Note: the PDK is modified. The flow below ran on ASAP7 with modified .lib files, in which the cells' delays, pin capacitances and power were randomly rescaled. The results are therefore not those of the original ASAP7. The other PDK files (.lef, .gds, wire RC) are unchanged.

**src/rtl/mb_link_pkg.sv**
```systemverilog
// Shared types and frame-field widths for the motherboard MCU SPI frame link.
package mb_link_pkg;

  localparam int unsigned ALEX_W = 48;
  localparam int unsigned LED_W  = 8;
  localparam int unsigned FCNT_W = 16;

  // 1 ms at 122.88 MHz with no completed frame declares the link dead
  localparam int unsigned DEF_TIMEOUT_CYCLES = 122880;
  localparam int unsigned DEF_ACK_FRAMES     = 8;

  typedef enum logic [1:0] {
    PK_IDLE    = 2'd0,
    PK_ARM     = 2'd1,
    PK_SENT    = 2'd2,
    PK_RELEASE = 2'd3
  } pk_state_e;

endpackage

```
**src/rtl/mb_load_sync.sv**
```systemverilog
// LOAD pin synchronizer with frame start/end detection and in-frame tracking.
module mb_load_sync (
  input  logic clock,
  input  logic reset_n,
  input  logic load_i,
  output logic fs_o,
  output logic fe_valid_o,
  output logic in_frame_o
);

  logic       sync1_q, sync2_q, prev_q;
  logic [1:0] vld_q;
  logic       armed_q;
  logic       fs_q, fe_q, in_frame_q;

  // Two-FF synchronizer, edge register and registered edge pulses (3 clocks pin to pulse).
  // A fall is only accepted once a real idle-high level has been seen, so a LOAD
  // held low through reset never opens a frame.
  always_ff @(posedge clock or negedge reset_n) begin
    if (!reset_n) begin
      sync1_q    <= 1'b1;
      sync2_q    <= 1'b1;
      prev_q     <= 1'b1;
      vld_q      <= 2'b00;
      armed_q    <= 1'b0;
      fs_q       <= 1'b0;
      fe_q       <= 1'b0;
      in_frame_q <= 1'b0;
    end else begin
      sync1_q <= load_i;
      sync2_q <= sync1_q;
      prev_q  <= sync2_q;
      vld_q   <= {vld_q[0], 1'b1};
      armed_q <= armed_q | (vld_q[1] & sync2_q);
      fs_q    <= armed_q & prev_q & ~sync2_q;
      fe_q    <= ~prev_q & sync2_q;
      if (fs_q) begin
        in_frame_q <= 1'b1;
      end else if (fe_q) begin
        in_frame_q <= 1'b0;
      end
    end
  end

  assign fs_o       = fs_q;
  assign fe_valid_o = fe_q & in_frame_q;
  assign in_frame_o = in_frame_q;

endmodule

```
**src/rtl/mb_spi_link_ctrl.sv**
```systemverilog
// FPGA-side sequencer for the MB MCU SPI frame link: frame-coherent commit of
// Alex/LED data, peak-detector clear handshake and link watchdog.
module mb_spi_link_ctrl
  import mb_link_pkg::*;
#(
  parameter int unsigned TIMEOUT_CYCLES = DEF_TIMEOUT_CYCLES,
  parameter int unsigned ACK_FRAMES     = DEF_ACK_FRAMES
) (
  input  logic              clock,
  input  logic              reset_n,
  input  logic              LOAD,
  input  logic              alex_wr,
  input  logic [ALEX_W-1:0] alex_wdata,
  input  logic [LED_W-1:0]  leds_in,
  input  logic              pk_req,
  input  logic              pk_detect_ack,
  output logic [ALEX_W-1:0] Alex_data,
  output logic              enable,
  output logic [LED_W-1:0]  leds,
  output logic              pk_detect_reset,
  output logic              pk_done,
  output logic              pk_fail,
  output logic              link_ok,
  output logic [FCNT_W-1:0] frame_count
);

  localparam int unsigned WD_W  = $clog2(TIMEOUT_CYCLES + 1);
  localparam int unsigned ACK_W = $clog2(ACK_FRAMES + 1);

  logic fs, fe_valid, in_frame;
  logic commit_c;

  logic [ALEX_W-1:0] stage_data_q;
  logic              stage_full_q;
  logic [ALEX_W-1:0] alex_data_q;
  logic              enable_q, en_started_q;
  logic [LED_W-1:0]  leds_q;
  logic [FCNT_W-1:0] frame_count_q;

  logic [WD_W-1:0]   wd_cnt_q, wd_cnt_d;
  logic              link_ok_q, link_ok_d;
  logic              link_fall_c;

  pk_state_e         pk_state_q;
  logic              pk_pend_q;
  logic [ACK_W-1:0]  ack_cnt_q;
  logic [ACK_W-1:0]  ack_cnt_nxt_c;
  logic              pk_reset_q, pk_done_q, pk_fail_q;

  mb_load_sync u_load_sync (
    .clock      (clock),
    .reset_n    (reset_n),
    .load_i     (LOAD),
    .fs_o       (fs),
    .fe_valid_o (fe_valid),
    .in_frame_o (in_frame)
  );

  // Commit only at a frame end or between frames, never on the frame-start cycle
  assign commit_c = fe_valid | (~in_frame & ~fs);

  // Staging register and frame-coherent commit of Alex word, enable flag and LEDs
  always_ff @(posedge clock or negedge reset_n) begin
    if (!reset_n) begin
      stage_data_q  <= '0;
      stage_full_q  <= 1'b0;
      alex_data_q   <= '0;
      enable_q      <= 1'b0;
      en_started_q  <= 1'b0;
      leds_q        <= '0;
      frame_count_q <= '0;
    end else begin
      if (alex_wr) begin
        stage_data_q <= alex_wdata;
        stage_full_q <= 1'b1;
      end else if (commit_c && stage_full_q) begin
        stage_full_q <= 1'b0;
      end
      if (commit_c) begin
        leds_q <= leds_in;
        if (stage_full_q) begin
          alex_data_q <= stage_data_q;
        end
      end
      // enable flags exactly the first frame that starts after a commit
      if (commit_c && stage_full_q) begin
        enable_q     <= 1'b1;
        en_started_q <= 1'b0;
      end else if (fe_valid && en_started_q) begin
        enable_q     <= 1'b0;
        en_started_q <= 1'b0;
      end else if (fs && enable_q) begin
        en_started_q <= 1'b1;
      end
      if (fe_valid) begin
        frame_count_q <= frame_count_q + FCNT_W'(1);
      end
    end
  end

  // Watchdog next state: saturating idle counter and link status
  always_comb begin
    wd_cnt_d  = wd_cnt_q;
    link_ok_d = link_ok_q;
    if (fe_valid) begin
      wd_cnt_d  = '0;
      link_ok_d = 1'b1;
    end else begin
      if (wd_cnt_q != WD_W'(TIMEOUT_CYCLES)) begin
        wd_cnt_d = wd_cnt_q + WD_W'(1);
      end
      if (wd_cnt_d == WD_W'(TIMEOUT_CYCLES)) begin
        link_ok_d = 1'b0;
      end
    end
  end

  assign link_fall_c = link_ok_q & ~link_ok_d;

  // Watchdog state register
  always_ff @(posedge clock or negedge reset_n) begin
    if (!reset_n) begin
      wd_cnt_q  <= '0;
      link_ok_q <= 1'b0;
    end else begin
      wd_cnt_q  <= wd_cnt_d;
      link_ok_q <= link_ok_d;
    end
  end

  // Frames seen since the request bit went out, including this cycle's frame end
  assign ack_cnt_nxt_c = ack_cnt_q + ACK_W'(fe_valid);

  // Peak-detector clear handshake; requests arriving while busy coalesce into pk_pend
  always_ff @(posedge clock or negedge reset_n) begin
    if (!reset_n) begin
      pk_state_q <= PK_IDLE;
      pk_pend_q  <= 1'b0;
      ack_cnt_q  <= '0;
      pk_reset_q <= 1'b0;
      pk_done_q  <= 1'b0;
      pk_fail_q  <= 1'b0;
    end else begin
      pk_done_q <= 1'b0;
      pk_fail_q <= 1'b0;
      if (pk_req && (pk_state_q != PK_IDLE)) begin
        pk_pend_q <= 1'b1;
      end
      if ((pk_state_q != PK_IDLE) && link_fall_c) begin
        pk_state_q <= PK_IDLE;
        pk_reset_q <= 1'b0;
        pk_fail_q  <= 1'b1;
      end else begin
        case (pk_state_q)
          PK_IDLE: begin
            if (pk_req || pk_pend_q) begin
              pk_state_q <= PK_ARM;
              pk_pend_q  <= 1'b0;
              pk_reset_q <= 1'b1;
            end
          end
          PK_ARM: begin
            if (fs) begin
              pk_state_q <= PK_SENT;
              ack_cnt_q  <= '0;
            end
          end
          PK_SENT: begin
            if (pk_detect_ack) begin
              pk_state_q <= PK_RELEASE;
              pk_reset_q <= 1'b0;
              ack_cnt_q  <= ack_cnt_nxt_c;
            end else if (fe_valid) begin
              if (ack_cnt_nxt_c == ACK_W'(ACK_FRAMES)) begin
                pk_state_q <= PK_IDLE;
                pk_reset_q <= 1'b0;
                pk_fail_q  <= 1'b1;
              end else begin
                ack_cnt_q <= ack_cnt_nxt_c;
              end
            end
          end
          PK_RELEASE: begin
            if (!pk_detect_ack) begin
              pk_state_q <= PK_IDLE;
              pk_done_q  <= 1'b1;
            end else if (fe_valid) begin
              if (ack_cnt_nxt_c == ACK_W'(ACK_FRAMES)) begin
                pk_state_q <= PK_IDLE;
                pk_fail_q  <= 1'b1;
              end else begin
                ack_cnt_q <= ack_cnt_nxt_c;
              end
            end
          end
          default: begin
            pk_state_q <= PK_IDLE;
            pk_reset_q <= 1'b0;
          end
        endcase
      end
    end
  end

  assign Alex_data       = alex_data_q;
  assign enable          = enable_q;
  assign leds            = leds_q;
  assign frame_count     = frame_count_q;
  assign link_ok         = link_ok_q;
  assign pk_detect_reset = pk_reset_q;
  assign pk_done         = pk_done_q;
  assign pk_fail         = pk_fail_q;

endmodule

```
**config.mk**
```make
export PLATFORM = asap7
export DESIGN_NAME = mb_spi_link_ctrl
export DESIGN_NICKNAME = d
export VERILOG_FILES = /design/src/rtl/mb_link_pkg.sv /design/src/rtl/mb_load_sync.sv /design/src/rtl/mb_spi_link_ctrl.sv
export SDC_FILE = /design/constraint.sdc
export NUM_CORES = 1
export LEC_CHECK = 0
export CAP_MARGIN = 5
export CORE_MARGIN = 1
export CORE_UTILIZATION = 60
export CORNER = WC
export DETAILED_ROUTE_END_ITERATION = 10
export DONT_BUFFER_PORTS = 1
export GPL_TIMING_DRIVEN = 0
export HOLD_SLACK_MARGIN = 5.0
export PLACE_DENSITY_LB_ADDON = 0.15
export REMOVE_ABC_BUFFERS = 1
export SKIP_LAST_GASP = 1
export SLEW_MARGIN = 0
export SYNTH_ARGS = -nofsm -noshare
export SYNTH_HDL_FRONTEND = slang
export SYNTH_SLANG_ARGS = --single-unit
export WC_NLDM_LIB_FILES = /design/modified/asap7sc7p5t_AO_RVT_SS_nldm_211120.lib /design/modified/asap7sc7p5t_INVBUF_RVT_SS_nldm_220122.lib /design/modified/asap7sc7p5t_OA_RVT_SS_nldm_211120.lib /design/modified/asap7sc7p5t_SIMPLE_RVT_SS_nldm_211120.lib /design/modified/asap7sc7p5t_SEQ_RVT_SS_nldm_220123.lib
```
**constraint.sdc**
```tcl
# times in ps, capacitances in fF
create_clock -name clock -period 1060 [get_ports clock]
set_input_delay 53 -clock clock [delete_from_list [all_inputs] [get_ports clock]]
set_output_delay 53 -clock clock [all_outputs]
set_load 0.5 [all_outputs]
```
**asap7_excerpts/config.mk**
```make
# Some lines of asap7/config.mk
# The design's config.mk overrides what is set with ?=.
export DONT_USE_CELLS          = *x1p*_ASAP7* *xp*_ASAP7*
export DONT_USE_CELLS          += SDF* ICG*
export IO_PLACER_H             ?= M4
export IO_PLACER_V             ?= M5
export MIN_ROUTING_LAYER       ?= M2
export MIN_CLK_ROUTING_LAYER   ?= M4
export MAX_ROUTING_LAYER       ?= M7
```
**asap7_excerpts/tech.lef**
```lef
# Some lines of asap7/lef/asap7_tech_1x_201209.lef
LAYER M2
  TYPE ROUTING ;
  DIRECTION HORIZONTAL ;
  WIDTH 0.018 ;
  PITCH 0.045 0.036 ;
END M2
LAYER M3
  TYPE ROUTING ;
  DIRECTION VERTICAL ;
  PITCH 0.036 ;
  WIDTH 0.018 ;
END M3
LAYER M4
  TYPE ROUTING ;
  DIRECTION HORIZONTAL ;
  PITCH 0.048 ;
  WIDTH 0.024 ;
END M4
LAYER M5
  TYPE ROUTING ;
  DIRECTION VERTICAL ;
  PITCH 0.048 ;
  WIDTH 0.024 ;
END M5
LAYER M6
  TYPE ROUTING ;
  DIRECTION HORIZONTAL ;
  PITCH 0.064 ;
  WIDTH 0.032 ;
END M6
LAYER M7
  TYPE ROUTING ;
  DIRECTION VERTICAL ;
  PITCH 0.064 ;
  WIDTH 0.032 ;
  TYPE ROUTING ;
  DIRECTION VERTICAL ;
END M7
# Some lines of asap7/lef/asap7sc7p5t_28_R_1x_220121a.lef
SITE asap7sc7p5t
  CLASS CORE ;
  SIZE 0.054 BY 0.270 ;
END asap7sc7p5t
```
**asap7_excerpts/setRC.tcl**
```tcl
# Some lines of asap7/setRC.tcl
# Resistance in kohm and capacitance in fF, per um of wire. Final timing uses extracted values instead.
set_layer_rc -layer M2 -resistance 4.62311E-02 -capacitance 1.84542E-01
set_layer_rc -layer M3 -resistance 3.63251E-02 -capacitance 1.53955E-01
set_layer_rc -layer M4 -resistance 2.03083E-02 -capacitance 1.89434E-01
set_layer_rc -layer M5 -resistance 1.93005E-02 -capacitance 1.71593E-01
set_layer_rc -layer M6 -resistance 1.18619E-02 -capacitance 1.76146E-01
set_layer_rc -layer M7 -resistance 1.25311E-02 -capacitance 1.47030E-01
set_wire_rc -signal -resistance 3.23151E-02 -capacitance 1.73323E-01
set_wire_rc -clock -resistance 5.13971E-02 -capacitance 1.44549E-01
```
**asap7_excerpts/modified/cells.lib**
```liberty
/* modified .lib (not the original values) */
/* An excerpt, not the whole library; the values are the modified ones that the flow read. It holds,
   for a selection of cell families, the type with the most instances after synthesis of run 1. Some
   cells of the worst setup path after layout of run 1 are included. Some of that path's arcs have
   their delay table, with only the index points near the path's slews and loads. Of an arc's
   conditions, only those that set its delay on the path are kept. The other tables are samples, cut
   to their first index points. All files have the units and conditions of the first. Everything
   else is left out. */
/* /design/modified/asap7sc7p5t_AO_RVT_SS_nldm_211120.lib (modified) */
library (asap7sc7p5t_AO_RVT_SS_nldm_211120) {
  delay_model : table_lookup;
  capacitive_load_unit (1,ff);
  leakage_power_unit : "1pW";
  time_unit : "1ps";
  voltage_unit : "1V";
  nom_voltage : 0.63;
  lu_table_template (delay_template_7x7_x1) {
    variable_1 : input_net_transition;
    variable_2 : total_output_net_capacitance;
  }
  power_lut_template (power_template_7x7_x1) {
    variable_1 : input_transition_time;
    variable_2 : total_output_net_capacitance;
  }
  cell (AO21x1_ASAP7_75t_R) {
    area : 0.08748;
    leakage_power () {
      value : 1579.61;
    }
    pin (Y) {
      direction : output;
      function : "(A1 * A2) + (B)";
      timing () {
        related_pin : "A1";
        timing_sense : positive_unate;
        timing_type : combinational;
        cell_rise (delay_template_7x7_x1) {
          index_1 ("5, 10, 20");
          index_2 ("0.72, 1.44, 2.88");
          values ( \
            "15.6995, 19.0402, 25.1951", \
            "16.5028, 19.8456, 25.9996", \
            "18.0567, 21.3776, 27.5337" \
          );
        }
      }
      internal_power () {
        related_pin : "B";
        when : "(!A1 * !A2)";
        rise_power (power_template_7x7_x1) {
          index_1 ("5, 10");
          index_2 ("0.72, 1.44");
          values ( \
            "0.0957782, 0.0989202", \
            "0.0930038, 0.0962674" \
          );
        }
      }
    }
    pin (A1) {
      direction : input;
      capacitance : 0.535086;
      rise_capacitance : 0.535086;
      fall_capacitance : 0.527342;
    }
    pin (A2) {
      direction : input;
      capacitance : 0.549382;
      rise_capacitance : 0.549135;
      fall_capacitance : 0.549382;
    }
    pin (B) {
      direction : input;
      capacitance : 0.550307;
      rise_capacitance : 0.546355;
      fall_capacitance : 0.550307;
    }
  }
}
/* /design/modified/asap7sc7p5t_INVBUF_RVT_SS_nldm_220122.lib (modified) */
library (asap7sc7p5t_INVBUF_RVT_SS_nldm_211120) {
  lu_table_template (delay_template_7x7_x1) {
    variable_1 : input_net_transition;
    variable_2 : total_output_net_capacitance;
  }
  cell (BUFx2_ASAP7_75t_R) {
    area : 0.0729;
    leakage_power () {
      value : 3206.03;
    }
    pin (Y) {
      direction : output;
      function : "A";
      timing () {
        related_pin : "A";
        timing_sense : positive_unate;
        timing_type : combinational;
        cell_rise (delay_template_7x7_x1) {
          index_1 ("5, 10");
          index_2 ("1.44, 2.88, 5.76");
          values ( \
            "15.3765, 18.714, 24.8002", \
            "16.5716, 19.9241, 25.9477" \
          );
        }
      }
    }
    pin (A) {
      direction : input;
      capacitance : 0.69897;
      rise_capacitance : 0.69897;
      fall_capacitance : 0.698797;
    }
  }
  cell (INVx1_ASAP7_75t_R) {
    area : 0.04374;
    leakage_power () {
      value : 799.089;
    }
    pin (Y) {
      direction : output;
      function : "!A";
      timing () {
        related_pin : "A";
        timing_sense : negative_unate;
        timing_type : combinational;
        cell_rise (delay_template_7x7_x1) {
          index_1 ("5, 10, 20");
          index_2 ("0.72, 1.44");
          values ( \
            "7.65074, 11.2599", \
            "9.01323, 12.6473", \
            "11.7117, 15.4222" \
          );
        }
      }
    }
    pin (A) {
      direction : input;
      capacitance : 0.677156;
      rise_capacitance : 0.677156;
      fall_capacitance : 0.676391;
    }
  }
}
/* /design/modified/asap7sc7p5t_OA_RVT_SS_nldm_211120.lib (modified) */
library (asap7sc7p5t_OA_RVT_SS_nldm_211120) {
  lu_table_template (delay_template_7x7_x1) {
    variable_1 : input_net_transition;
    variable_2 : total_output_net_capacitance;
  }
  cell (OA211x2_ASAP7_75t_R) {
    area : 0.11664;
    pin (Y) {
      direction : output;
      function : "(A1 * B * C) + (A2 * B * C)";
      timing () {
        related_pin : "B";
        timing_sense : positive_unate;
        timing_type : combinational;
        when : "(A1 * A2 * C)";
        cell_fall (delay_template_7x7_x1) {
          index_1 ("80, 160");
          index_2 ("1.44, 2.88");
          values ( \
            "69.4236, 74.6907", \
            "91.8242, 97.6192" \
          );
        }
      }
    }
    pin (A1) {
      direction : input;
      capacitance : 0.588273;
      rise_capacitance : 0.58507;
      fall_capacitance : 0.588273;
    }
    pin (A2) {
      direction : input;
      capacitance : 0.625824;
      rise_capacitance : 0.625824;
      fall_capacitance : 0.625239;
    }
    pin (B) {
      direction : input;
      capacitance : 0.474425;
      rise_capacitance : 0.474425;
      fall_capacitance : 0.467916;
    }
    pin (C) {
      direction : input;
      capacitance : 0.487703;
      rise_capacitance : 0.487703;
      fall_capacitance : 0.47875;
    }
  }
  cell (OA21x2_ASAP7_75t_R) {
    area : 0.10206;
    leakage_power () {
      value : 4067.96;
    }
    pin (Y) {
      direction : output;
      function : "(A1 * B) + (A2 * B)";
    }
    pin (A1) {
      direction : input;
      capacitance : 0.666907;
      rise_capacitance : 0.66083;
      fall_capacitance : 0.666907;
    }
    pin (A2) {
      direction : input;
      capacitance : 0.705801;
      rise_capacitance : 0.705801;
      fall_capacitance : 0.704789;
    }
    pin (B) {
      direction : input;
      capacitance : 0.69109;
      rise_capacitance : 0.69109;
      fall_capacitance : 0.683211;
    }
  }
  cell (OAI21x1_ASAP7_75t_R) {
    area : 0.11664;
    pin (Y) {
      direction : output;
      function : "(!A1 * !A2) + (!B)";
      timing () {
        related_pin : "A2";
        timing_sense : negative_unate;
        timing_type : combinational;
        cell_rise (delay_template_7x7_x1) {
          index_1 ("10, 20");
          index_2 ("0.72, 1.44");
          values ( \
            "14.2448, 18.2662", \
            "16.4543, 20.4955" \
          );
        }
      }
    }
    pin (A1) {
      direction : input;
      capacitance : 1.33671;
      rise_capacitance : 1.33671;
      fall_capacitance : 1.32402;
    }
    pin (A2) {
      direction : input;
      capacitance : 1.13668;
      rise_capacitance : 1.13668;
      fall_capacitance : 1.13425;
    }
    pin (B) {
      direction : input;
      capacitance : 1.51783;
      rise_capacitance : 1.51663;
      fall_capacitance : 1.51783;
    }
  }
}
/* /design/modified/asap7sc7p5t_SIMPLE_RVT_SS_nldm_211120.lib (modified) */
library (asap7sc7p5t_SIMPLE_RVT_SS_nldm_211120) {
  lu_table_template (delay_template_7x7_x1) {
    variable_1 : input_net_transition;
    variable_2 : total_output_net_capacitance;
  }
  power_lut_template (power_template_7x7_x1) {
    variable_1 : input_transition_time;
    variable_2 : total_output_net_capacitance;
  }
  cell (AND2x2_ASAP7_75t_R) {
    area : 0.08748;
    leakage_power () {
      value : 4810.52;
    }
    pin (Y) {
      direction : output;
      function : "(A * B)";
      timing () {
        related_pin : "A";
        timing_sense : positive_unate;
        timing_type : combinational;
        cell_rise (delay_template_7x7_x1) {
          index_1 ("5, 10, 20");
          index_2 ("1.44, 2.88");
          values ( \
            "17.5656, 21.0877", \
            "18.4508, 21.9711", \
            "20.0769, 23.5863" \
          );
        }
      }
    }
    pin (A) {
      direction : input;
      capacitance : 0.451971;
      rise_capacitance : 0.451971;
      fall_capacitance : 0.441526;
    }
    pin (B) {
      direction : input;
      capacitance : 0.495292;
      rise_capacitance : 0.494787;
      fall_capacitance : 0.495292;
    }
  }
  cell (MAJx2_ASAP7_75t_R) {
    area : 0.13122;
    leakage_power () {
      value : 2959.72;
    }
    pin (Y) {
      direction : output;
      function : "(A * B) + (A * C) + (B * C)";
      timing () {
        related_pin : "A";
        timing_sense : positive_unate;
        timing_type : combinational;
        cell_rise (delay_template_7x7_x1) {
          index_1 ("5, 10");
          index_2 ("1.44, 2.88");
          values ( \
            "24.7338, 29.3276", \
            "25.9236, 30.5046" \
          );
        }
      }
    }
    pin (A) {
      direction : input;
      capacitance : 0.69485;
      rise_capacitance : 0.694493;
      fall_capacitance : 0.69485;
    }
    pin (B) {
      direction : input;
      capacitance : 1.30779;
      rise_capacitance : 1.29729;
      fall_capacitance : 1.30779;
    }
    pin (C) {
      direction : input;
      capacitance : 1.10328;
      rise_capacitance : 1.10328;
      fall_capacitance : 1.10114;
    }
  }
  cell (NAND2x1_ASAP7_75t_R) {
    area : 0.08748;
    leakage_power () {
      value : 1091.29;
    }
    pin (Y) {
      direction : output;
      function : "(!A) + (!B)";
      timing () {
        related_pin : "A";
        timing_sense : negative_unate;
        timing_type : combinational;
        cell_rise (delay_template_7x7_x1) {
          index_1 ("5, 10");
          index_2 ("0.72, 1.44, 2.88");
          values ( \
            "13.2847, 17.497, 25.7443", \
            "14.7439, 18.9924, 27.2739" \
          );
        }
      }
      internal_power () {
        related_pin : "B";
        rise_power (power_template_7x7_x1) {
          index_1 ("5, 10, 20");
          index_2 ("0.72, 1.44, 2.88");
          values ( \
            "0.181156, 0.186822, 0.190944", \
            "0.173716, 0.180811, 0.185725", \
            "0.167938, 0.171765, 0.178929" \
          );
        }
      }
    }
    pin (A) {
      direction : input;
      capacitance : 1.18387;
      rise_capacitance : 1.18387;
      fall_capacitance : 1.1423;
    }
    pin (B) {
      direction : input;
      capacitance : 1.18329;
      rise_capacitance : 1.18317;
      fall_capacitance : 1.18329;
    }
  }
  cell (NOR2x1_ASAP7_75t_R) {
    area : 0.08748;
    leakage_power () {
      value : 2015.27;
    }
    pin (Y) {
      direction : output;
      function : "(!A * !B)";
      timing () {
        related_pin : "A";
        timing_sense : negative_unate;
        timing_type : combinational;
        cell_rise (delay_template_7x7_x1) {
          index_1 ("5, 10, 20");
          index_2 ("0.72, 1.44, 2.88");
          values ( \
            "9.06405, 12.0866, 18.0658", \
            "10.1249, 13.1699, 19.1736", \
            "11.9614, 15.0292, 21.0694" \
          );
        }
      }
    }
    pin (A) {
      direction : input;
      capacitance : 0.902597;
      rise_capacitance : 0.876568;
      fall_capacitance : 0.902597;
    }
    pin (B) {
      direction : input;
      capacitance : 0.917428;
      rise_capacitance : 0.917428;
      fall_capacitance : 0.915774;
    }
  }
  cell (OR3x1_ASAP7_75t_R) {
    area : 0.08748;
    leakage_power () {
      value : 2223.22;
    }
    pin (Y) {
      direction : output;
      function : "(A) + (B) + (C)";
      timing () {
        related_pin : "B";
        timing_sense : positive_unate;
        timing_type : combinational;
        cell_fall (delay_template_7x7_x1) {
          index_1 ("40, 80");
          index_2 ("2.88, 5.76, 11.52, 23.04");
          values ( \
            "45.1475, 56.0146, 76.034, 115.185", \
            "50.7776, 61.7344, 81.8167, 120.943" \
          );
        }
      }
    }
    pin (A) {
      direction : input;
      capacitance : 0.560163;
      rise_capacitance : 0.560163;
      fall_capacitance : 0.559408;
    }
    pin (B) {
      direction : input;
      capacitance : 0.521121;
      rise_capacitance : 0.514395;
      fall_capacitance : 0.521121;
    }
    pin (C) {
      direction : input;
      capacitance : 0.521652;
      rise_capacitance : 0.51254;
      fall_capacitance : 0.521652;
    }
  }
  cell (OR5x1_ASAP7_75t_R) {
    area : 0.11664;
    pin (Y) {
      direction : output;
      function : "(A) + (B) + (C) + (D) + (E)";
      timing () {
        related_pin : "C";
        timing_sense : positive_unate;
        timing_type : combinational;
        cell_fall (delay_template_7x7_x1) {
          index_1 ("20, 40");
          index_2 ("2.88, 5.76, 11.52, 23.04");
          values ( \
            "61.8561, 74.5409, 96.1723, 136.135", \
            "64.2456, 76.8908, 98.5306, 138.527" \
          );
        }
      }
      timing () {
        related_pin : "D";
        timing_sense : positive_unate;
        timing_type : combinational;
        cell_fall (delay_template_7x7_x1) {
          index_1 ("40, 80");
          index_2 ("5.76, 11.52, 23.04");
          values ( \
            "78.5715, 100.208, 140.201", \
            "82.5111, 104.187, 144.163" \
          );
        }
      }
    }
    pin (A) {
      direction : input;
      capacitance : 0.492719;
      rise_capacitance : 0.492719;
      fall_capacitance : 0.490596;
    }
    pin (B) {
      direction : input;
      capacitance : 0.443434;
      rise_capacitance : 0.437073;
      fall_capacitance : 0.443434;
    }
    pin (C) {
      direction : input;
      capacitance : 0.441858;
      rise_capacitance : 0.433578;
      fall_capacitance : 0.441858;
    }
    pin (D) {
      direction : input;
      capacitance : 0.443163;
      rise_capacitance : 0.43341;
      fall_capacitance : 0.443163;
    }
    pin (E) {
      direction : input;
      capacitance : 0.481103;
      rise_capacitance : 0.470341;
      fall_capacitance : 0.481103;
    }
  }
  cell (TIEHIx1_ASAP7_75t_R) {
    area : 0.04374;
    leakage_power () {
      value : 2.02005;
    }
    pin (H) {
      direction : output;
      function : "1";
    }
  }
  cell (XNOR2x1_ASAP7_75t_R) {
    area : 0.17496;
    pin (Y) {
      direction : output;
      function : "(A * B) + (!A * !B)";
      timing () {
        related_pin : "B";
        timing_sense : positive_unate;
        timing_type : combinational;
        when : "A";
        cell_fall (delay_template_7x7_x1) {
          index_1 ("40, 80");
          index_2 ("1.44, 2.88, 5.76");
          values ( \
            "21.9426, 25.5578, 32.4232", \
            "27.0187, 30.7333, 37.6005" \
          );
        }
      }
    }
    pin (A) {
      direction : input;
      capacitance : 1.3931;
      rise_capacitance : 1.38115;
      fall_capacitance : 1.3931;
    }
    pin (B) {
      direction : input;
      capacitance : 1.40192;
      rise_capacitance : 1.39616;
      fall_capacitance : 1.40192;
    }
  }
  cell (XNOR2x2_ASAP7_75t_R) {
    area : 0.16038;
    leakage_power () {
      value : 3443.96;
    }
    pin (Y) {
      direction : output;
      function : "(A * B) + (!A * !B)";
    }
    pin (A) {
      direction : input;
      capacitance : 0.902191;
      rise_capacitance : 0.901377;
      fall_capacitance : 0.902191;
    }
    pin (B) {
      direction : input;
      capacitance : 0.858791;
      rise_capacitance : 0.858791;
      fall_capacitance : 0.773648;
    }
  }
}
/* /design/modified/asap7sc7p5t_SEQ_RVT_SS_nldm_220123.lib (modified) */
library (asap7sc7p5t_SEQ_RVT_SS_nldm_220123) {
  lu_table_template (delay_template_7x7) {
    variable_1 : input_net_transition;
    variable_2 : total_output_net_capacitance;
  }
  power_lut_template (passive_power_template_7x1) {
    variable_1 : input_transition_time;
  }
  cell (DFFASRHQNx1_ASAP7_75t_R) {
    area : 0.37908;
    leakage_power () {
      value : 6366.98;
    }
    pin (QN) {
      direction : output;
      function : "IQN";
      timing () {
        related_pin : "CLK";
        timing_sense : non_unate;
        timing_type : rising_edge;
        cell_fall (delay_template_7x7) {
          index_1 ("10, 20, 40");
          index_2 ("2.88, 5.76");
          values ( \
            "66.6225, 79.5602", \
            "68.9428, 81.8861", \
            "73.2986, 86.2331" \
          );
        }
      }
    }
    pin (CLK) {
      direction : input;
      capacitance : 0.559837;
      rise_capacitance : 0.559837;
      fall_capacitance : 0.559081;
      internal_power () {
        when : "(!D * !RESETN * !SETN * !QN)";
        rise_power (passive_power_template_7x1) {
          index_1 ("5, 10, 20");
          values ( \
            "0.252599, 0.250728, 0.247765" \
          );
        }
      }
    }
    pin (D) {
      direction : input;
      capacitance : 0.680876;
      rise_capacitance : 0.680876;
      fall_capacitance : 0.672984;
    }
    pin (RESETN) {
      direction : input;
      capacitance : 0.908192;
      rise_capacitance : 0.908192;
      fall_capacitance : 0.904375;
    }
    pin (SETN) {
      direction : input;
      capacitance : 1.32407;
      rise_capacitance : 1.32407;
      fall_capacitance : 1.32341;
    }
    ff (IQN,IQNN) {
      clear : "!SETN";
      clocked_on : "CLK";
      next_state : "!D";
      preset : "!RESETN";
    }
  }
}
```
The following results are with the modified .lib, not the original.
Yosys cells after proc, flatten, opt, wreduce, memory -nomap -nowiden. Cells that the tools add are included.

Register bits: 160.

Equality and inequality tests: 12. $add $sub $neg: 3. Bitwise gates (word level): 15. Mux-type cells: 47. Reduce and logical (&&, ||, !) cells: 18.

Operator list (count): $mux W17 (3); $mux W1 (28); $mux W4 (5); $add A17 B1 Y17 const B (1); $eq A17 B17 Y1 const B (1); $ne A17 B17 Y1 const B (1); $add A16 B1 Y16 const B (1); $mux W2 (7); $pmux W4 S3 (1); $reduce_bool A3 Y1 (3); $ne A4 B4 Y1 const B (2); $pmux W2 S4 (1); $reduce_and A4 Y1 (2); $reduce_bool A2 Y1 (4); $and A1 B1 Y1 (7); $not A1 Y1 (6); $logic_and A1 B1 Y1 (5); $add A4 B1 Y4 (1); $eq A2 B2 Y1 const B (2); $eq A4 B4 Y1 const B (1); $pmux W1 S2 (2); $reduce_and A2 Y1 (2); $ne A3 B2 Y1 const B (1); $ne A3 B3 Y1 const B (1); 6 further kinds (7).

Logic depth before layout (Yosys ltp). Gate-level depths: netlist of run 1.

Word-level depth: 11. Depth in mapped cells: 10.

Hierarchy. Synthesis of run 1 repeated with hierarchy kept, for this count alone.

Cells, all modules: 661. Area, all modules: 103.985 µm².

Modules (own cells, without submodules): mb_spi_link_ctrl (sequential area each 57.241 µm², cells an instance 641, times used 1, area each 99.494 µm²); mb_load_sync (sequential area each 3.412 µm², cells an instance 20, times used 1, area each 4.491 µm²).

Worst setup path before layout of run 1. No wires, ideal clock.

Path type: register -> register. From: register wd_cnt_q[0]. To: register ack_cnt_q[3]. Period minus slack after synthesis: 421.3 ps. Setup slack: 638.7 ps. Data arrival time: 397.9 ps. Path buffers: 2. Required time: 1036.6 ps. Stages on the path, launching flop included: 10. Path through: DFFASRHQNx1 -> OR5x1 -> BUFx3 -> OR3x1 -> OR3x1 -> BUFx3 -> XNOR2x1 -> OR5x1 -> OA211x2 -> OAI21x1.

Cells in the longest elaborated chain, start to end: 11. Elaborated cells on any way between the ends: 12. Classes of those cells: add/sub: 1; eq/ne: 2; mux: 4; bitwise: 3; reduce/logical: 2.

RTL lines: from (decl) (line mb_spi_link_ctrl.sv:40) `logic [WD_W-1:0] wd_cnt_q, wd_cnt_d;`; from (signal assigned) (line mb_spi_link_ctrl.sv:126) `wd_cnt_q <= wd_cnt_d;`; $add A17 B1 Y17 or $ne A17 B17 Y1 (tied branches) (line mb_spi_link_ctrl.sv:110, mb_spi_link_ctrl.sv:109); $mux W17 (*) (line mb_spi_link_ctrl.sv:109) `if (wd_cnt_q != WD_W'(TIMEOUT_CYCLES)) begin`; $mux W17 (*) (line mb_spi_link_ctrl.sv:105) `if (fe_valid) begin`; $eq A17 B17 Y1 (*) (line mb_spi_link_ctrl.sv:112) `if (wd_cnt_d == WD_W'(TIMEOUT_CYCLES)) begin`; $mux W1 (*) (line mb_spi_link_ctrl.sv:112); $mux W1 (*) (line mb_spi_link_ctrl.sv:105); $not A1 Y1 (*) (line mb_spi_link_ctrl.sv:118) `assign link_fall_c = link_ok_q & ~link_ok_d;`; $and A1 B1 Y1 (*) (line mb_spi_link_ctrl.sv:118); $logic_and A1 B1 Y1 (*) (line mb_spi_link_ctrl.sv:149) `if ((pk_state_q != PK_IDLE) && link_fall_c) begin`; $not A1 Y1 (no line) (*); $reduce_and A4 Y1 (no line) (*); to (signal assigned) (line mb_spi_link_ctrl.sv:172) `ack_cnt_q <= ack_cnt_nxt_c;`; to (signal assigned) (line mb_spi_link_ctrl.sv:179) `ack_cnt_q <= ack_cnt_nxt_c;`; to (signal assigned) (line mb_spi_link_ctrl.sv:192) `ack_cnt_q <= ack_cnt_nxt_c;`; to (decl) (line mb_spi_link_ctrl.sv:46) `logic [ACK_W-1:0] ack_cnt_q;`.

Every way passes the cells marked *; elsewhere a longest branch is shown, timed or not. The select of a mux whose other input is x is not followed. A chain may end at the register's enable or synchronous reset.

Worst setup path after layout of run 1. Ends and elaborated chain as after synthesis.

Cells and area after synthesis of run 1, for the excerpt's cell types.
Cells by type: DFFASRHQNx1 (count 160, total area 60.653 µm²); INVx1 (count 92, total area 4.024 µm²); AO21x1 (count 70, total area 6.124 µm²); NAND2x1 (count 66, total area 5.774 µm²); NOR2x1 (count 66, total area 5.774 µm²); OA21x2 (count 52, total area 5.307 µm²); BUFx2 (count 27, total area 1.968 µm²); AND2x2 (count 18, total area 1.575 µm²); OR3x1 (count 18, total area 1.575 µm²); XNOR2x2 (count 14, total area 2.245 µm²); OAI21x1 (count 13, total area 1.516 µm²); OR5x1 (count 6, total area 0.700 µm²); OA211x2 (count 3, total area 0.350 µm²); XNOR2x1 (count 1, total area 0.175 µm²); MAJx2 (count 1, total area 0.131 µm²); TIEHIx1 (count 1, total area 0.044 µm²); other types (14) (count 46, total area 4.826 µm²); all cells (count 654, total area 102.760 µm²).

Worst setup path after layout of run 1, arc by arc. Extracted parasitics: loads include the wires, and delays are computed at the effective capacitance, not at the whole load.

Path type: register -> register. Clock arrival at the launching flip-flop: 82.1 ps.

Arc by arc: DFFASRHQNx1 (pins CLK -> QN, edges rise -> fall, input wire delay 0.0 ps, input transition 14.8 ps, fanout 6, load 5.15 fF, cell delay 77.5 ps, output arrival 159.6 ps); OR5x1 (pins D -> Y, edges fall -> fall, input wire delay 0.9 ps, input transition 53.8 ps, fanout 8, load 6.50 fF, cell delay 82.3 ps, output arrival 242.7 ps); OR3x1 (pins B -> Y, edges fall -> fall, input wire delay 0.8 ps, input transition 61.2 ps, fanout 5, load 4.80 fF, cell delay 55.2 ps, output arrival 298.7 ps); OR3x1 (pins B -> Y, edges fall -> fall, input wire delay 0.4 ps, input transition 43.4 ps, fanout 6, load 6.91 fF, cell delay 60.1 ps, output arrival 359.2 ps); XNOR2x1 (pins B -> Y, edges fall -> fall, input wire delay 0.6 ps, input transition 57.9 ps, fanout 3, load 2.30 fF, cell delay 26.3 ps, output arrival 386.1 ps); OR5x1 (pins C -> Y, edges fall -> fall, input wire delay 0.1 ps, input transition 21.1 ps, fanout 13, load 9.21 fF, cell delay 86.1 ps, output arrival 472.3 ps); OA211x2 (pins B -> Y, edges fall -> fall, input wire delay 2.5 ps, input transition 83.1 ps, fanout 1, load 1.19 fF, cell delay 69.3 ps, output arrival 544.2 ps); OAI21x1 (pins A2 -> Y, edges fall -> rise, input wire delay 0.1 ps, input transition 19.8 ps, fanout 1, load 0.78 fF, cell delay 16.7 ps, output arrival 561.0 ps).

Data arrival time: 561.0 ps. Required time: 1117.8 ps. Setup slack: 556.8 ps.

The following results are with the modified .lib, not the original.
==> flow_metrics.env, run 1 <==
export IMPL_path_clk_slew_ps=15
export IMPL_pin_count=139
export IMPL_clockBufferDepth=2
export IMPL_core_area_um2=169
export IMPL_syn_inst=654
export IMPL_r2r_slack_ps=557
export IMPL_ys_warn_count=1
export IMPL_cts_sinks=160
export IMPL_clock_root_buffer="BUFx4"
export IMPL_nNetsFinal=1051
export IMPL_grt_pass1_wl_um=3180
export IMPL_m3_length_um=1040
export IMPL_worst_ep_arrival_time_ps=561
export IMPL_cp_slowest_cell="OR5x1"
export IMPL_required_ps=1118
export IMPL_wl_per_cell_um=1.80
export IMPL_netlist_area_um2=103
export IMPL_grt_pass1_vias=6674
export IMPL_diodes=0
export IMPL_wl_m2_um=615
export IMPL_hold_viol=0
export IMPL_cts_tree="done"
export IMPL_fmax_mhz=1990
export IMPL_cts_made_buffers=17
export IMPL_maxSlewHeadroom=0.438
export IMPL_place_area_um2=111
export IMPL_layout_drive_gt1_share=0.313
export IMPL_vias=7025
export IMPL_dr_pass1_iters=4
export IMPL_yosysUniqueCellTypes=30
export IMPL_htree_levels=4
export IMPL_synth_avg_cell_area_um2=0.157
export IMPL_start_util=0.609
export IMPL_timing_final_crit_period_ps=503
export IMPL_yosysSeqAreaShare=0.590
export IMPL_route_detailed_drc=0
export IMPL_mostFrequentLayoutCells="178 x BUFx2, 161 x TIEHIx1, 160 x DFFASRHQNx1"
export IMPL_io_buffers=0
export IMPL_setup_viol=0
export IMPL_worstSetupStartpointType="flop"
export IMPL_clock_skew_ps=6.19
export IMPL_path_class="flop to flop"
export IMPL_outcome="finished clean"
export IMPL_timing_rr_end="ack_cnt_q[3]$_DFFE_PN0P_"
export IMPL_final_antenna_net_count=0
export IMPL_gr_total_overflow=0
export IMPL_grt_usage=0.108
export IMPL_whs_ps=7.60
export IMPL_wl_um=1970
export IMPL_multi_input_area_um2=35.8
export IMPL_leakage_nw=1840
export IMPL_crit_chain="OR5x1 -> OR3x1 -> OR3x1 -> XNOR2x1 -> OR5x1 -> OA211x2 -> OAI21x1"
export IMPL_die_h_um=15.1
export IMPL_fin_area_um2=131
export IMPL_slew_viol_final=0
export IMPL_postCtsSetupBuffers=0
export IMPL_gp_congestion=0.569
export IMPL_regArea_um2=60.7
export IMPL_rows=48
export IMPL_fin_setup_tns_ps=0
export IMPL_crit_end="ack_cnt_q[3]$_DFFE_PN0P_"
export IMPL_power_density_mw_per_mm2=3670
export IMPL_setup_worst_path_start="wd_cnt_q[0]$_DFF_PN0_"
export IMPL_worstMarginPinSlew_ps=180
export IMPL_area_growth_pct=27.1
export IMPL_dp_hpwl_um=1180
export IMPL_end_kind="flop"
export IMPL_rsz0062_at_grt="no"
export IMPL_grt_max_degree=161
export IMPL_drt_vias_per_instance=6.43
export IMPL_nFillCells=742
export IMPL_total_power_mw=0.479
export IMPL_hold_buffers=177
export IMPL_worstReg2RegStart="wd_cnt_q[0]$_DFF_PN0_"
export IMPL_ys_ff_latch=160
export IMPL_final_common_cell="BUFx2"
export IMPL_max_stage_delay_ps=86
export IMPL_drt_iter0_markers=174
export IMPL_hp_class="primary input to asynchronous set/reset pin"
export IMPL_finish_utilization=0.775
export IMPL_insertion_delay_ps=84
export IMPL_maxCapViolCount=0
export IMPL_dieArea_um2=228
export IMPL_route_m4_wl_um=227
export IMPL_reg2reg_depth=7
export IMPL_cp_max_fo=13
export IMPL_min_period_over_period=0.475
export IMPL_die_w_um=15.1
export IMPL_ir_drop_mv=1.61
[cell type report]
type / instances / area share
clock buffers: 25 / 0.0385
clock inverters: 2 / 0.00112
inverters: 92 / 0.0308
multi-input cells: 371 / 0.274
flip-flops and latches: 160 / 0.464
well taps: 96 / 0.0214
tie cells: 161 / 0.0539
repair buffers: 186 / 0.116
[worst min path at each step]
| stage | from | end | slack [ps] | depth (start not counted) |
|---|---|---|---|---|
| global placement | reset_n | frame_count[12]$_DFFE_PN0P_ | 41 | 0 |
| global route | pk_detect_ack | ack_cnt_q[0]$_DFFE_PN0P_ | 5 | 3 |
| floorplan | reset_n | u_load_sync.prev_q$_DFF_PN1_ | 26 | 0 |
| detailed placement | reset_n | frame_count[13]$_DFFE_PN0P_ | 41 | 0 |
| finish | reset_n | wd_cnt_q[14]$_DFF_PN0_ | 8 | 3 |
| CTS | pk_detect_ack | ack_cnt_q[0]$_DFFE_PN0P_ | 6 | 3 |
[state kept, by name (all words and copies together) (netlist names), 2 cells and up]
register and flops:
u_load_sync.vld_q 2, leds 8, wd_cnt_q 17, pk_state_q 2, stage_data_q 48, Alex_data 48
ack_cnt_q 4, frame_count 16
[cell usage after synthesis (all sizes together)]
cell type,count,share of area
AND2,18,0.015
AND3,16,0.014
AND4,1,0.00099
AND5,2,0.0023
AO21,70,0.060
AO22,1,0.0013
AOI21,2,0.0023
AOI211,1,0.0017
BUF,30,0.022
DFFASRHQN,160,0.59
INV,92,0.039
MAJ,1,0.0013
NAND2,66,0.056
NAND3,1,0.0016
NOR2,66,0.056
NOR3,2,0.0031
OA21,52,0.052
OA211,3,0.0034
OA22,1,0.0014
OAI21,13,0.015
OAI22,1,0.0014
OR2,9,0.0077
OR3,18,0.015
OR4,4,0.0040
OR5,6,0.0068
TIEHI,1,0.00043
XNOR2,15,0.024
XOR2,2,0.0031
[power by group]
part	leakage, nW	switching [mW]	internal, mW
clock network	179	0.0600	0.107
logic	1070	0.0528	0.0615
registers	597	0.0190	0.177
total	1840	0.132	0.345
[critical path, delay by kind of cell, from the launching register on]
kind | cells | cell delay (ps)
simple gates | 4 | 284
xor+xnor | 1 | 26
flops | 1 | 77
compound gates | 2 | 86
[routing by layer]
layer	up-vias	GRT usage	part of all wire
M7	-	0	0
M6	0	0	0
M5	0	0.0342	0.042
M4	112	0.0461	0.12
M3	511	0.229	0.53
M2	3826	0.220	0.31
M1	2576	-	-
[kinds of logic (layout without fill, tap and decap cells)]
family	count (synthesis)	count (layout)	synth area share
simple gates	209	209	0.183
flops	160	160	0.590
compound gates	144	144	0.137
buf+inv	122	305	0.0609
xor+xnor	17	17	0.0267
fa+ha+maj	1	1	0.00128
other cells	1	161	0.000426
[metrics by stage]
step	worst slack (ps)	instances
3_3_place_gp	516	880
2_1_floorplan	573	784
4_1_cts	560	1088
5_1_grt	544	1093
6_report	557	1093
3_5_place_dp	564	884
(Power assumes the default switching activity.)
==> inputs of run 2 (changes only) <==
Settings changed: CORE_UTILIZATION 60 to 57.
Clock period 1060 ps to 455 ps, I/O delays scaled along.
The following results are with the modified .lib, not the original.
==> run 2 against run 1 <==
Core utilization increased by 2.4 points. Via count grew 12%. Clock skew grew 1.3 ps. Final cell count increased by 12%. Worst hold slack gained 1.8 ps. Clock power up 120%. Flip-flop and latch count unchanged. Design area grew 8.2%. Non-clock buffer count increased by 128. Critical path type unchanged.
==> flow_metrics.env, run 2 (synthesis gave the netlist of run 1 again) <==
export IMPL_worst_ep_arrival_time_ps=499
export IMPL_power_density_mw_per_mm2=7980
export IMPL_fin_setup_tns_ps=0
export IMPL_final_common_cell="BUFx2"
export IMPL_m3_length_um=1270
export IMPL_route_m4_wl_um=262
export IMPL_leakage_nw=2030
export IMPL_grt_usage=0.104
export IMPL_setup_slack_ps=14.8
export IMPL_cts_sinks=160
export IMPL_seqPwrFrac=0.405
export IMPL_mostFrequentLayoutCells="306 x BUFx2, 161 x TIEHIx1, 160 x DFFASRHQNx1"
export IMPL_timing_rr_end="ack_cnt_q[2]$_DFFE_PN0P_"
export IMPL_p_int_mw=0.772
export IMPL_die_w_um=15.4
export IMPL_path_class="flop to flop"
export IMPL_worstMarginPinSlew_ps=183
export IMPL_grt_pass1_wl_um=3260
export IMPL_ir_drop_mv=3.80
export IMPL_wl_m2_um=678
export IMPL_r2r_slack_ps=15
export IMPL_gr_total_overflow=0
export IMPL_required_ps=514
export IMPL_gp_congestion=0.569
export IMPL_grt_pass1_vias=6885
export IMPL_worstReg2RegStart="wd_cnt_q[3]$_DFF_PN0_"
export IMPL_end_kind="flop"
export IMPL_grt_max_degree=160
export IMPL_area_growth_pct=37.6
export IMPL_worstSetupStartpointType="flop"
export IMPL_die_h_um=15.4
export IMPL_place_area_um2=111
export IMPL_timing_final_crit_period_ps=440
export IMPL_maxCapViolCount=0
export IMPL_diodes=0
export IMPL_top_layer_used="M5"
export IMPL_netSwitchingPower_mw=0.354
export IMPL_post_place_ws_ps=-40.1
export IMPL_dr_pass1_iters=4
export IMPL_cts_tree="done"
export IMPL_htree_levels=4
export IMPL_p_sw_frac=0.314
export IMPL_cts_made_buffers=17
export IMPL_wl_um=2310
export IMPL_drt_vias_per_instance=6.40
export IMPL_pwr_share_clk=0.325
export IMPL_slew_viol_final=0
export IMPL_reg2reg_depth=8
export IMPL_rsz0062_at_grt="no"
export IMPL_setup_viol=0
export IMPL_wl_per_cell_um=1.88
export IMPL_min_period_over_period=0.967
export IMPL_core_area_um2=177
export IMPL_min_to="ack_cnt_q[0]$_DFFE_PN0P_"
export IMPL_hp_class="primary input to flop"
export IMPL_cp_max_fo=11
export IMPL_pin_count=139
export IMPL_vias=7859
export IMPL_insertion_delay_ps=87
export IMPL_rows=49
export IMPL_dieArea_um2=238
export IMPL_hold_start="pk_detect_ack"
export IMPL_dp_hpwl_um=1190
export IMPL_hold_viol=0
export IMPL_fin_area_um2=141
export IMPL_path_clk_slew_ps=18
export IMPL_start_util=0.580
export IMPL_clockBufferDepth=2
export IMPL_outcome="finished clean"
export IMPL_combPwrFrac=0.270
export IMPL_clock_root_buffer="BUFx4"
export IMPL_clock_skew_ps=7.50
export IMPL_drt_iter0_markers=292
export IMPL_final_antenna_net_count=0
export IMPL_maxSlewHeadroom=0.429
export IMPL_hold_depth=5
export IMPL_nNetsFinal=1179
export IMPL_fmax_mhz=2270
export IMPL_route_detailed_drc=0
export IMPL_layout_drive_gt1_share=0.396
export IMPL_io_buffers=0
export IMPL_whs_ps=9.35
[run 2: final cells by class]
| cell class | instances | area [um2] |
|---|---|---|
| sequential | 160 | 60.7 |
| multi-input combinational | 371 | 35.9 |
| fill | 664 | 35.8 |
| timing repair buffer | 314 | 24.3 |
| tie | 161 | 7.04 |
| inverter | 92 | 4.02 |
| clock buffer | 18 | 3.63 |
| clock inverter | 14 | 3.06 |
| tap | 98 | 2.86 |
[run 2: layer usage]
layer,GRT usage,up-vias
M1,-,2837
M2,0.202,4282
M3,0.223,627
M4,0.0479,113
M5,0.0344,0
M6,0,0
M7,0,-
[run 2: how the worst max path moves through the flow]
stage,from,endpoint
floorplan,u_load_sync.in_frame_o$_DFFE_PN0P_,Alex_data[0]$_DFFE_PN0P_
finish,wd_cnt_q[3]$_DFF_PN0_,ack_cnt_q[2]$_DFFE_PN0P_
detailed placement,wd_cnt_q[0]$_DFF_PN0_,ack_cnt_q[3]$_DFFE_PN0P_
global placement,u_load_sync.in_frame_o$_DFFE_PN0P_,Alex_data[13]$_DFFE_PN0P_
CTS,wd_cnt_q[4]$_DFF_PN0_,ack_cnt_q[2]$_DFFE_PN0P_
global route,wd_cnt_q[4]$_DFF_PN0_,pk_detect_reset$_DFFE_PN0P_
[run 2: power groups by stage]
| stage | Sequential (mW) | Combinational [mW] | Clock [mW] |
|---|---|---|---|
| detailed placement | 0.462 | 0.213 | 0 |
| CTS | 0.456 | 0.271 | 0.366 |
| finish | 0.457 | 0.304 | 0.366 |
| floorplan | 0.456 | 0.188 | 0 |
| global placement | 0.460 | 0.206 | 0 |
| global route | 0.460 | 0.317 | 0.377 |
[run 2: what timing repair did]
item,in CTS,in global routing
hold buffers,186,119
setup endpoints to repair,6,0
setup buffers,4,0
endpoints found under the hold margin,228,121
[run 2: worst max-delay path, stage by stage (launching register included)]
cell and delay (ps):
DFFASRHQNx1 70, OR5x2 76, OR4x1 62, OR2x2 37, OA21x2 34, OR5x2 62, BUFx3 29, AND2x2 24
OAI22x1 16
[run 2: per-stage QoR]
step / power [mW] / std cells / utilization
after global placement: 0.666 / 882 / 0.623
final: 1.13 / 1228 / 0.798
after global routing: 1.15 / 1228 / 0.798
after CTS: 1.09 / 1108 / 0.747
after floorplan: 0.644 / 784 / -
after detailed placement: 0.675 / 886 / 0.629
==> inputs of run 3 (changes only) <==
Settings changed: HOLD_SLACK_MARGIN 5.0 to 10.0.
The following results are with the modified .lib, not the original.
==> run 3 against run 2 <==
Design area about the same. Clock skew about the same. Maximum frequency down 1.0%. Core utilization is essentially flat. Final cell count is essentially flat. Combinational power barely moved. Critical endpoint is now ack_cnt_q[3]$_DFFE_PN0P_. Largest power group unchanged.
==> flow_metrics.env, run 3 (synthesis gave the netlist of run 1 again) <==
export IMPL_timing_final_crit_period_ps=445
export IMPL_pin_count=139
export IMPL_top_usage_layer="M3"
export IMPL_path_buf_inv=1
export IMPL_clockBufferDepth=2
export IMPL_nNetsFinal=1180
export IMPL_cp_max_fo=8
export IMPL_use_m2=0.202
export IMPL_hp_class="primary input to flop"
export IMPL_setup_viol=0
export IMPL_max_stage_delay_ps=76
export IMPL_leakage_nw=2040
export IMPL_fin_cells=1229
export IMPL_grt_usage=0.104
export IMPL_cts_sinks=160
export IMPL_seqPwrFrac=0.406
export IMPL_place_area_um2=111
export IMPL_dpl_cell_count=886
export IMPL_grt_use_m3=0.224
export IMPL_insertion_delay_ps=87
export IMPL_final_antenna_net_count=0
export IMPL_dp_hpwl_um=1190
export IMPL_start_util=0.580
export IMPL_die_w_um=15.4
export IMPL_worstMarginPinSlew_ps=217
export IMPL_worstSetupStartpointType="flop"
export IMPL_rsz0062_at_grt="no"
export IMPL_nFillCells=663
export IMPL_required_ps=516
export IMPL_drt_vias_per_instance=6.42
export IMPL_grt_pass1_wl_um=3260
export IMPL_crit_chain="OR5x2 -> OR3x2 -> OR3x2 -> XNOR2x1 -> OR5x2 -> OA211x2 -> OAI21x1 -> BUFx2"
export IMPL_min_period_over_period=0.977
export IMPL_clock_skew_ps=7.46
export IMPL_gr_total_overflow=0
export IMPL_p_int_mw=0.772
export IMPL_whs_ps=9.06
export IMPL_io_buffers=0
export IMPL_ir_drop_mv=3.73
export IMPL_outcome="finished clean"
export IMPL_regArea_um2=60.7
export IMPL_cts_tree="done"
export IMPL_maxCapViolCount=0
export IMPL_clock_root_buffer="BUFx4"
export IMPL_wl_um=2310
export IMPL_maxSlewHeadroom=0.322
export IMPL_drt_iter0_markers=245
export IMPL_pwr_share_clk=0.325
export IMPL_area_growth_pct=37.7
export IMPL_path_clk_slew_ps=18
export IMPL_route_detailed_drc=0
export IMPL_dieArea_um2=238
export IMPL_htree_levels=4
export IMPL_grt_pass1_vias=6870
export IMPL_hold_viol=0
export IMPL_crit_family="simple AND/OR/NAND/NOR gates"
export IMPL_total_power_mw=1.13
export IMPL_gp_congestion=0.569
export IMPL_fin_area_um2=141
export IMPL_cts_made_buffers=17
export IMPL_vias=7894
export IMPL_path_class="flop to flop"
export IMPL_fmax_mhz=2250
export IMPL_p_sw_frac=0.314
export IMPL_dr_pass1_iters=4
export IMPL_die_h_um=15.4
export IMPL_diodes=0
export IMPL_worst_ep_arrival_time_ps=506
export IMPL_wl_per_cell_um=1.88
export IMPL_multi_input_area_um2=35.9
export IMPL_end_kind="flop"
export IMPL_core_area_um2=177
export IMPL_grtUsagem4=0.0478
export IMPL_cp_slowest_cell="OR5x2"
export IMPL_netSwitchingPower_mw=0.353
export IMPL_slew_viol_final=0
export IMPL_grt_max_degree=153
export IMPL_rows=49
export IMPL_final_common_cell="BUFx2"
export IMPL_layout_drive_gt1_share=0.398
export IMPL_power_density_mw_per_mm2=7970
export IMPL_combPwrFrac=0.269
export IMPL_mostFrequentLayoutCells="307 x BUFx2, 161 x TIEHIx1, 160 x DFFASRHQNx1"
run 3: power groups by stage:
stage          sequential [mW]  combinational (mW)  clock (mW)
3_3_place_gp             0.460               0.206           0
6_report                 0.457               0.304       0.366
2_1_floorplan            0.456               0.188           0
4_1_cts                  0.456               0.271       0.366
3_5_place_dp             0.462               0.213           0
5_1_grt                  0.460               0.317       0.377
run 3: through the flow:
| stage | utilization | setup slack, ps | setup TNS, ps |
|---|---|---|---|
| 4_1_cts | 0.746 | 4.62 | 0 |
| 3_3_place_gp | 0.623 | -91.8 | -4176 |
| 5_1_grt | 0.799 | 1.34 | 0 |
| 2_1_floorplan | - | -31.9 | -1538 |
| 3_5_place_dp | 0.629 | -40.1 | -49.5 |
| 6_report | 0.799 | 10.4 | 0 |
run 3: layer usage:
| metal | share of wire | routed length, um |
|---|---|---|
| M4 | 0.11 | 264 |
| M5 | 0.048 | 112 |
| M6 | 0 | 0 |
| M2 | 0.29 | 680 |
| M3 | 0.54 | 1260 |
| M7 | 0 | 0 |
run 3: cell type report:
| type | count | area share |
|---|---|---|
| tap | 98 | 0.0202 |
| sequential | 160 | 0.429 |
| clock inverter | 14 | 0.0216 |
| clock buffer | 18 | 0.0257 |
| inverter | 92 | 0.0284 |
| tie | 161 | 0.0498 |
| multi-input combinational | 371 | 0.253 |
| timing repair buffer | 315 | 0.172 |
run 3: final timing paths:
path | startpoint | end | slack (ps) | depth (start not counted)
min in group asynchronous | reset_n | frame_count[7]$_DFFE_PN0P_ | 15 | 5
max | wd_cnt_q[3]$_DFF_PN0_ | ack_cnt_q[3]$_DFFE_PN0P_ | 10 | 8
min | alex_wr | stage_full_q$_DFFE_PN0P_ | 9 | 4
min reg2reg | u_load_sync.vld_q[0]$_DFF_PN0_ | u_load_sync.vld_q[1]$_DFF_PN0_ | 37 | 1
max in group asynchronous | reset_n | u_load_sync.sync2_q$_DFF_PN1_ | 295 | 6
max reg2reg | wd_cnt_q[3]$_DFF_PN0_ | ack_cnt_q[3]$_DFFE_PN0P_ | 10 | 8
run 3: what timing repair did:
action / CTS / global route
hold endpoints to repair: 228 / 113
hold buffers: 185 / 119
pin swaps: 1 / 1
setup buffers: 4 / 2
endpoints found under the setup margin: 6 / 1
run 3: tightest hold or removal path, delay by kind of cell:
family,cells,cell delay [ps]
AO/OA/AOI/OAI,1,8
buffers and inverters,3,68
